`config.mk`:
```
export PLATFORM = ihp-sg13g2
export DESIGN_NAME = ifu_fetch_ctrl
export DESIGN_NICKNAME = d
export VERILOG_FILES = /design/src/rtl/ifu_fetch_ctrl_pkg.sv /design/src/rtl/ifu_fetch_ctrl_fifo.sv /design/src/rtl/ifu_fetch_ctrl.sv
export SDC_FILE = /design/constraint.sdc
export NUM_CORES = 1
export LEC_CHECK = 0
export ABC_CLOCK_PERIOD_IN_PS = 1450
export BUFFER_PORTS_ARGS = -buffer_cell sg13g2_buf_1
export CORE_MARGIN = 20
export CORE_UTILIZATION = 40
export DETAILED_ROUTE_END_ITERATION = 8
export PLACE_DENSITY = 0.65
export REMOVE_ABC_BUFFERS = 1
export SETUP_SLACK_MARGIN = 0.4
export SLEW_MARGIN = 20
export SYNTH_ARGS = -nofsm -noshare
export SYNTH_HDL_FRONTEND = slang
export SYNTH_SLANG_ARGS = --single-unit
```
`constraint.sdc`:
```
create_clock -name clk -period 1.45 [get_ports clk]
set_clock_uncertainty 0.15 [all_clocks]
set_input_delay 0.145 -clock clk [delete_from_list [all_inputs] [get_ports clk]]
set_output_delay 0.145 -clock clk [all_outputs]
set_load 0.01 [all_outputs]
```
`src/rtl/ifu_fetch_ctrl_pkg.sv`:
```
// ifu_fetch_ctrl_pkg
//   Shared definitions for the instruction-fetch controller: default address
//   map, FSM state encodings and the prefetch queue entry layout.
//   Optional feature macro used by the controller: IFU_EXC_EN.
package ifu_fetch_ctrl_pkg;

    localparam logic [31:0] IFU_RESET_PC = 32'h0000_3000;
    localparam logic [31:0] IFU_IM_BASE  = 32'h0000_3000;
    localparam int          IFU_IM_WORDS = 1024;

    // state | meaning
    // RUN   | normal fetching, one enq per cycle while the queue has room
    // HALT  | fetch address error seen; queue drains, waits for redirect
    localparam logic [0:0] ST_RUN  = 1'b0;
    localparam logic [0:0] ST_HALT = 1'b1;

    typedef struct packed {
        logic        exc;
        logic [31:0] pc;
        logic [31:0] inst;
    } fifo_entry_t;

    localparam int ENTRY_W = $bits(fifo_entry_t);

endpackage

```
`src/rtl/ifu_fetch_ctrl_fifo.sv`:
```
// ifu_fifo
//   Synchronous DEPTH-entry queue of fetched {exc, pc, inst} entries.
//   Ports:
//     clk, reset_n  clock and asynchronous active-low reset
//     i_push        write i_data at the tail
//     i_pop         drop the head
//     i_flush       discard all entries (overrides push/pop)
//     i_data        entry to push
//     o_head        current head entry (undefined content when empty)
//     o_count       number of valid entries, 0..DEPTH
module ifu_fifo
    import ifu_fetch_ctrl_pkg::*;
#(
    parameter int DEPTH = 2
) (
    input  logic                      clk,
    input  logic                      reset_n,
    input  logic                      i_push,
    input  logic                      i_pop,
    input  logic                      i_flush,
    input  fifo_entry_t               i_data,
    output fifo_entry_t               o_head,
    output logic [$clog2(DEPTH):0]    o_count
);
    localparam int PW = $clog2(DEPTH);
    localparam int CW = PW + 1;

    fifo_entry_t   r_mem [DEPTH];
    logic [PW-1:0] r_wr_ptr;
    logic [PW-1:0] r_rd_ptr;
    logic [CW-1:0] r_count;

    always_ff @(posedge clk or negedge reset_n) begin
        if (!reset_n) begin
            r_wr_ptr <= '0;
            r_rd_ptr <= '0;
            r_count  <= '0;
            for (int i = 0; i < DEPTH; i++) begin
                r_mem[i] <= '0;
            end
        end else if (i_flush) begin
            r_wr_ptr <= '0;
            r_rd_ptr <= '0;
            r_count  <= '0;
        end else begin
            if (i_push) begin
                r_mem[r_wr_ptr] <= i_data;
                r_wr_ptr        <= r_wr_ptr + 1'b1;
            end
            if (i_pop) begin
                r_rd_ptr <= r_rd_ptr + 1'b1;
            end
            r_count <= r_count + CW'(i_push) - CW'(i_pop);
        end
    end

    assign o_head  = r_mem[r_rd_ptr];
    assign o_count = r_count;

endmodule

```
`src/rtl/ifu_fetch_ctrl.sv`:
```
// ifu_fetch_ctrl
//   Owns the fetch PC, drives the instruction memory address and queues each
//   fetched word with its PC for decode over a valid/ready handshake.
//   Redirects flush the queue and restart fetching at the target.
//   Macro IFU_EXC_EN: enables the fetch address check (misaligned or outside
//   the IM window); a bad fetch queues a nop flagged with out_exc and halts
//   fetching until the next redirect. Without it, out_exc is always 0.
//   Ports:
//     clk, reset_n           clock, asynchronous active-low reset
//     im_addr / im_inst      IM byte address (fetch_pc - IM_BASE) / read data
//     redirect, redirect_pc  restart fetching at redirect_pc
//     out_valid/out_ready    head handshake to decode
//     out_inst/out_pc/out_exc head entry, zero when out_valid=0
module ifu_fetch_ctrl
    import ifu_fetch_ctrl_pkg::*;
#(
    parameter logic [31:0] RESET_PC = IFU_RESET_PC,
    parameter logic [31:0] IM_BASE  = IFU_IM_BASE,
    parameter int          IM_WORDS = IFU_IM_WORDS,
    parameter int          DEPTH    = 2
) (
    input  logic        clk,
    input  logic        reset_n,
    output logic [31:0] im_addr,
    input  logic [31:0] im_inst,
    input  logic        redirect,
    input  logic [31:0] redirect_pc,
    output logic        out_valid,
    input  logic        out_ready,
    output logic [31:0] out_inst,
    output logic [31:0] out_pc,
    output logic        out_exc
);
    localparam int CW = $clog2(DEPTH) + 1;
    localparam logic [32:0] IM_END = {1'b0, IM_BASE} + 33'(4 * IM_WORDS);
`ifdef IFU_EXC_EN
    localparam logic EXC_EN = 1'b1;
`else
    localparam logic EXC_EN = 1'b0;
`endif

    logic [31:0]   r_fetch_pc;
    logic [0:0]    r_state;

    logic          w_deq;
    logic          w_enq;
    logic          w_addr_bad;
    logic          w_exc;
    logic [CW-1:0] w_count;
    fifo_entry_t   w_push_data;
    fifo_entry_t   w_head;

    assign out_valid = (w_count != '0);
    assign w_deq     = out_valid & out_ready;
    assign w_enq     = !redirect && (r_state == ST_RUN) &&
                       ((w_count < CW'(DEPTH)) || w_deq);

    // 33-bit compare so the upper bound cannot wrap for windows near 4 GiB.
    assign w_addr_bad = (r_fetch_pc[1:0] != 2'b00) ||
                        (r_fetch_pc < IM_BASE) ||
                        ({1'b0, r_fetch_pc} >= IM_END);
    assign w_exc      = EXC_EN & w_addr_bad;

    assign w_push_data.exc  = w_exc;
    assign w_push_data.pc   = r_fetch_pc;
    assign w_push_data.inst = w_exc ? 32'h0 : im_inst;

    assign im_addr = r_fetch_pc - IM_BASE;

    always_ff @(posedge clk or negedge reset_n) begin
        if (!reset_n) begin
            r_fetch_pc <= RESET_PC;
            r_state    <= ST_RUN;
        end else if (redirect) begin
            r_fetch_pc <= redirect_pc;
            r_state    <= ST_RUN;
        end else if (w_enq) begin
            r_fetch_pc <= r_fetch_pc + 32'd4;
            if (w_exc) begin
                r_state <= ST_HALT;
            end
        end
    end

    // A same-cycle deq under redirect is irrelevant to the queue: the flush
    // empties it either way, and decode has already consumed the head.
    ifu_fifo #(
        .DEPTH (DEPTH)
    ) u_fifo (
        .clk     (clk),
        .reset_n (reset_n),
        .i_push  (w_enq),
        .i_pop   (w_deq),
        .i_flush (redirect),
        .i_data  (w_push_data),
        .o_head  (w_head),
        .o_count (w_count)
    );

    assign out_inst = out_valid ? w_head.inst : 32'h0;
    assign out_pc   = out_valid ? w_head.pc   : 32'h0;
    assign out_exc  = out_valid & EXC_EN & w_head.exc;

endmodule

```
==> summary.txt <==
Power and ir drop
  – Leakage power summed over all cells: 1085 nW
  – Share of power burned in registers: 0.485
  – Part of the power in the clock network: 0.301
  – Fraction of power spent switching nets: 0.2018
  – Internal power of the cells: 12.75 mW
  – Share of total power in combinational logic: 0.215
  – PnR Total Power: 15.98 mW
  – P per Cell Area: 666.6 nW/µm²
  – Switching power: 3.225 mW
  – Worst vdd ir: around 14 mV

Route
  – Detailed-route wire length per cell: 29.76 µm
  – DRC: 0
  – Final Routed Wirelength: 36750 µm
  – Total via count in the routed design: 7127
  – DRC violation total after the first TritonRoute iteration: between 300 and 400
  – Remaining antenna violation count after routing: 0
  – Iteration count of the initial detailed-routing pass: 4
  – Average via count per standard cell: 5.771

Clock tree
  – Number of clock sinks: 164
  – Register clock-pin slew on the reported worst setup and hold paths: 30 ps
  – Skew-Pair Late Insertion Delay: 370 ps
  – H-tree levels: 5
  – Bufs on Longest Clock Path: 3
  – Number of buffers added by the clock tree synthesis step: 49
  – TritonCTS clock tree: done
  – Root buffer selected by CTS: sg13g2_buf_8

Floorplanning
  – Y dimension of the die: 234.5 µm
  – Standard-cell rows: 50
  – Die Span X: 234.5 µm
  – Effective utilization at floorplan: 0.4127
  – Die area: around 55000 µm²
  – Number of top-level design ports: 166
  – Area inside the core boundary: 36650 µm²
  – Number of well taps: 0

Setup path
  – CP startpoint kind: flop
  – Path type of the worst setup path: flop to primary output
  – Biggest fanout along the worst timing path: 3
  – Origin of the critical flop-to-flop path: r_fetch_pc[13]
  – End point of the critical path: im_addr[25]
  – Setup slack of the most critical reg-to-reg path: -40 ps
  – Worst EP arrival: 1450 ps
  – Start point of the critical path: r_fetch_pc[15]
  – Register-to-Register Path Depth: 10
  – End of the worst register-to-register path: r_fetch_pc[27]
  – Data required, critical path: ~1200 ps
  – Endpoint kind of the worst setup timing path: primary output

Final layout
  – Finished Cell Area: 23970 µm²
  – Ant. Diodes: 0
  – Area growth from synthesis to layout: 58.46%
  – Count of nets after finishing: 1301
  – Final core utilization: 0.6540
  – Number of non-filler instances in the completed layout: between 1000 and 1500
  – Fraction of layout cells with a size suffix above 1: 0.3482
  – Leading cell type in the layout, fill and taps excluded: sg13g2_buf_1
  – Leading cell types in the layout, fill and taps excluded: sg13g2_buf_1, sg13g2_dfrbpq_1, sg13g2_mux2_1
  – Count of fill cells added during filler insertion: 1631

Synth
  – Yosys Warn Count: 1
  – Post-synthesis cell count: slightly below 800
  – Syn_area_per_cell: 19.15 µm²
  – Post-synth design cell area: approximately 15000 µm²
  – Post-synthesis sequential element count: 164
  – Seq/Total Area, Yosys: 0.5311
  – Distinct cell type count after synthesis: 37

Placed design
  – Placed Cells incl. Taps: 1026
  – DP Worst Slack: -7.843 ps
  – HPWL after detailed placement: 24750 µm
  – Final RePlAce weighted congestion: 0.5274
  – Area post-placement: 16980 µm²
  – Buffers added on ports: 164

Timing
  – Pins over their fanout limit: 1
  – Final Max Slew Viols: 0
  – Setup repair after global routing missed its margin: true
  – Fmax achieved: 574.4 MHz
  – Transition time at the pin with the least slew margin: around 230 ps
  – Final critical path time including I/O delays and setup: 1741 ps
  – Max-Slew Margin vs Limit: 0.9099
  – Final hold violation count: 0
  – PnR worst setup slack: -291.0 ps
  – Final setup violation count: 73
  – Min Hold Slack: 84.19 ps
  – Post-route setup TNS: -4356 ps
  – Period Utilization, post-route: 1.201

Global routing
  – Aggregate global-route resource usage: 0.08603
  – First-pass GRT wire length: 54530 µm
  – Largest net degree at the start of global routing: 17
  – Initial antenna violation count: 0
  – Via count of the first global-routing pass: ~7600
  – Sum of overflow across all layers after global routing: 0

Job
  – Maxcap violations: 0

Outcome
  – Failing checks: fanout limit, setup timing
  – Result of the run: finished with violations

Hold path
  – Path type of the worst min-delay path: input pin to flop
power by group through the flow:
stage	sequential, mW	clock (mW)	combinational, mW
5_1_grt	7.82	5.03	3.68
3_5_place_dp	7.73	0	2.11
4_1_cts	7.72	4.81	3.14
3_3_place_gp	7.72	0	2.08
6_report	7.74	4.81	3.43
2_1_floorplan	7.70	0	1.37
how the worst min path moves through the flow:
stage | startpoint | endpoint | slack, ps | cells past startpoint
2_1_floorplan | redirect | u_fifo.o_count[0] | 50 | 1
3_3_place_gp | u_fifo.r_mem[109] | u_fifo.r_mem[109] | 120 | 2
3_5_place_dp | u_fifo.r_mem[110] | u_fifo.r_mem[110] | 130 | 2
4_1_cts | out_ready | r_fetch_pc[5] | 30 | 5
5_1_grt | redirect | u_fifo.r_mem[126] | 100 | 4
6_report | redirect | u_fifo.r_mem[126] | 80 | 4
registers in the layout, indices dropped and copies added (netlist names):
register and cells:
u_fifo.r_mem 128, r_fetch_pc 32, u_fifo.o_count 2, u_fifo.r_rd_ptr 1, u_fifo.r_wr_ptr 1
Yosys cell counts (all sizes together):
cell / n / area (µm²)
nor2: 14 / 108.9
xor2: 30 / 435.5
dfrbpq: 164 / 8034
nor2b: 7 / 63.50
and3: 2 / 25.40
buf: 85 / 880.0
and2: 9 / 81.65
nor4: 5 / 87.09
or3: 2 / 25.40
nand3: 11 / 99.79
a22oi: 4 / 43.39
xnor2: 11 / 159.7
nor3: 7 / 78.02
or4: 5 / 72.58
nand2b: 71 / 644.1
nand4: 14 / 152.4
mux2: 124 / 2250
inv: 4 / 21.77
tielo: 1 / 7.258
or2: 3 / 27.22
a21oi: 66 / 598.8
a221oi: 1 / 14.52
o21ai: 35 / 317.5
and4: 5 / 74.39
nand3b: 3 / 38.10
nand2: 106 / 772.9
a21o: 1 / 12.70
final cells by class:
cell class              count  area [µm²]  area share
tie cells                   1       7.258   0.0003028
repair buffers            477        7655      0.3194
flip-flops and latches    164        8061      0.3363
inverters                   4       34.47    0.001438
clock inverters             4       21.77   0.0009083
clock buffers              49        1504     0.06275
multi-input cells         536        6686      0.2789
routing by layer:
layer	part of all wire	wire, µm	global-route usage	vias up
Metal1	-	-	-	3712
Metal2	0.54	19840	0.2141	3316
Metal3	0.44	16290	0.1382	97
Metal4	0.016	604	0	2
Metal5	0.00052	19	0	-
repair_timing:
item,4_1_cts,5_1_grt
hold buffers,67,0
setup buffers,68,21
pin swaps,90,44
endpoints found under the setup margin,251,269
gates resized for setup,392,112
gates cloned,0,0
endpoints found under the hold margin,104,0
critical path: stages (launching register included):
cell,delay (ps)
sg13g2_dfrbpq_1,180
sg13g2_or2_1,140
sg13g2_nor4_2,130
sg13g2_nand3_1,160
sg13g2_buf_1,120
sg13g2_nor4_2,110
sg13g2_xor2_1,130
sg13g2_buf_2,100
cells by family after synthesis:
family                 count (synthesis)  synth area share
AO/OA/AOI/OAI                        107           0.06524
XOR/XNOR                              41           0.03934
buffers and inverters                 89           0.05961
flip-flops                           164            0.5311
multiplexers                         124            0.1487
other                                  1         0.0004798
AND/OR/NAND/NOR                      264            0.1555
No activity file was read; power rests on OpenSTA's default activity.
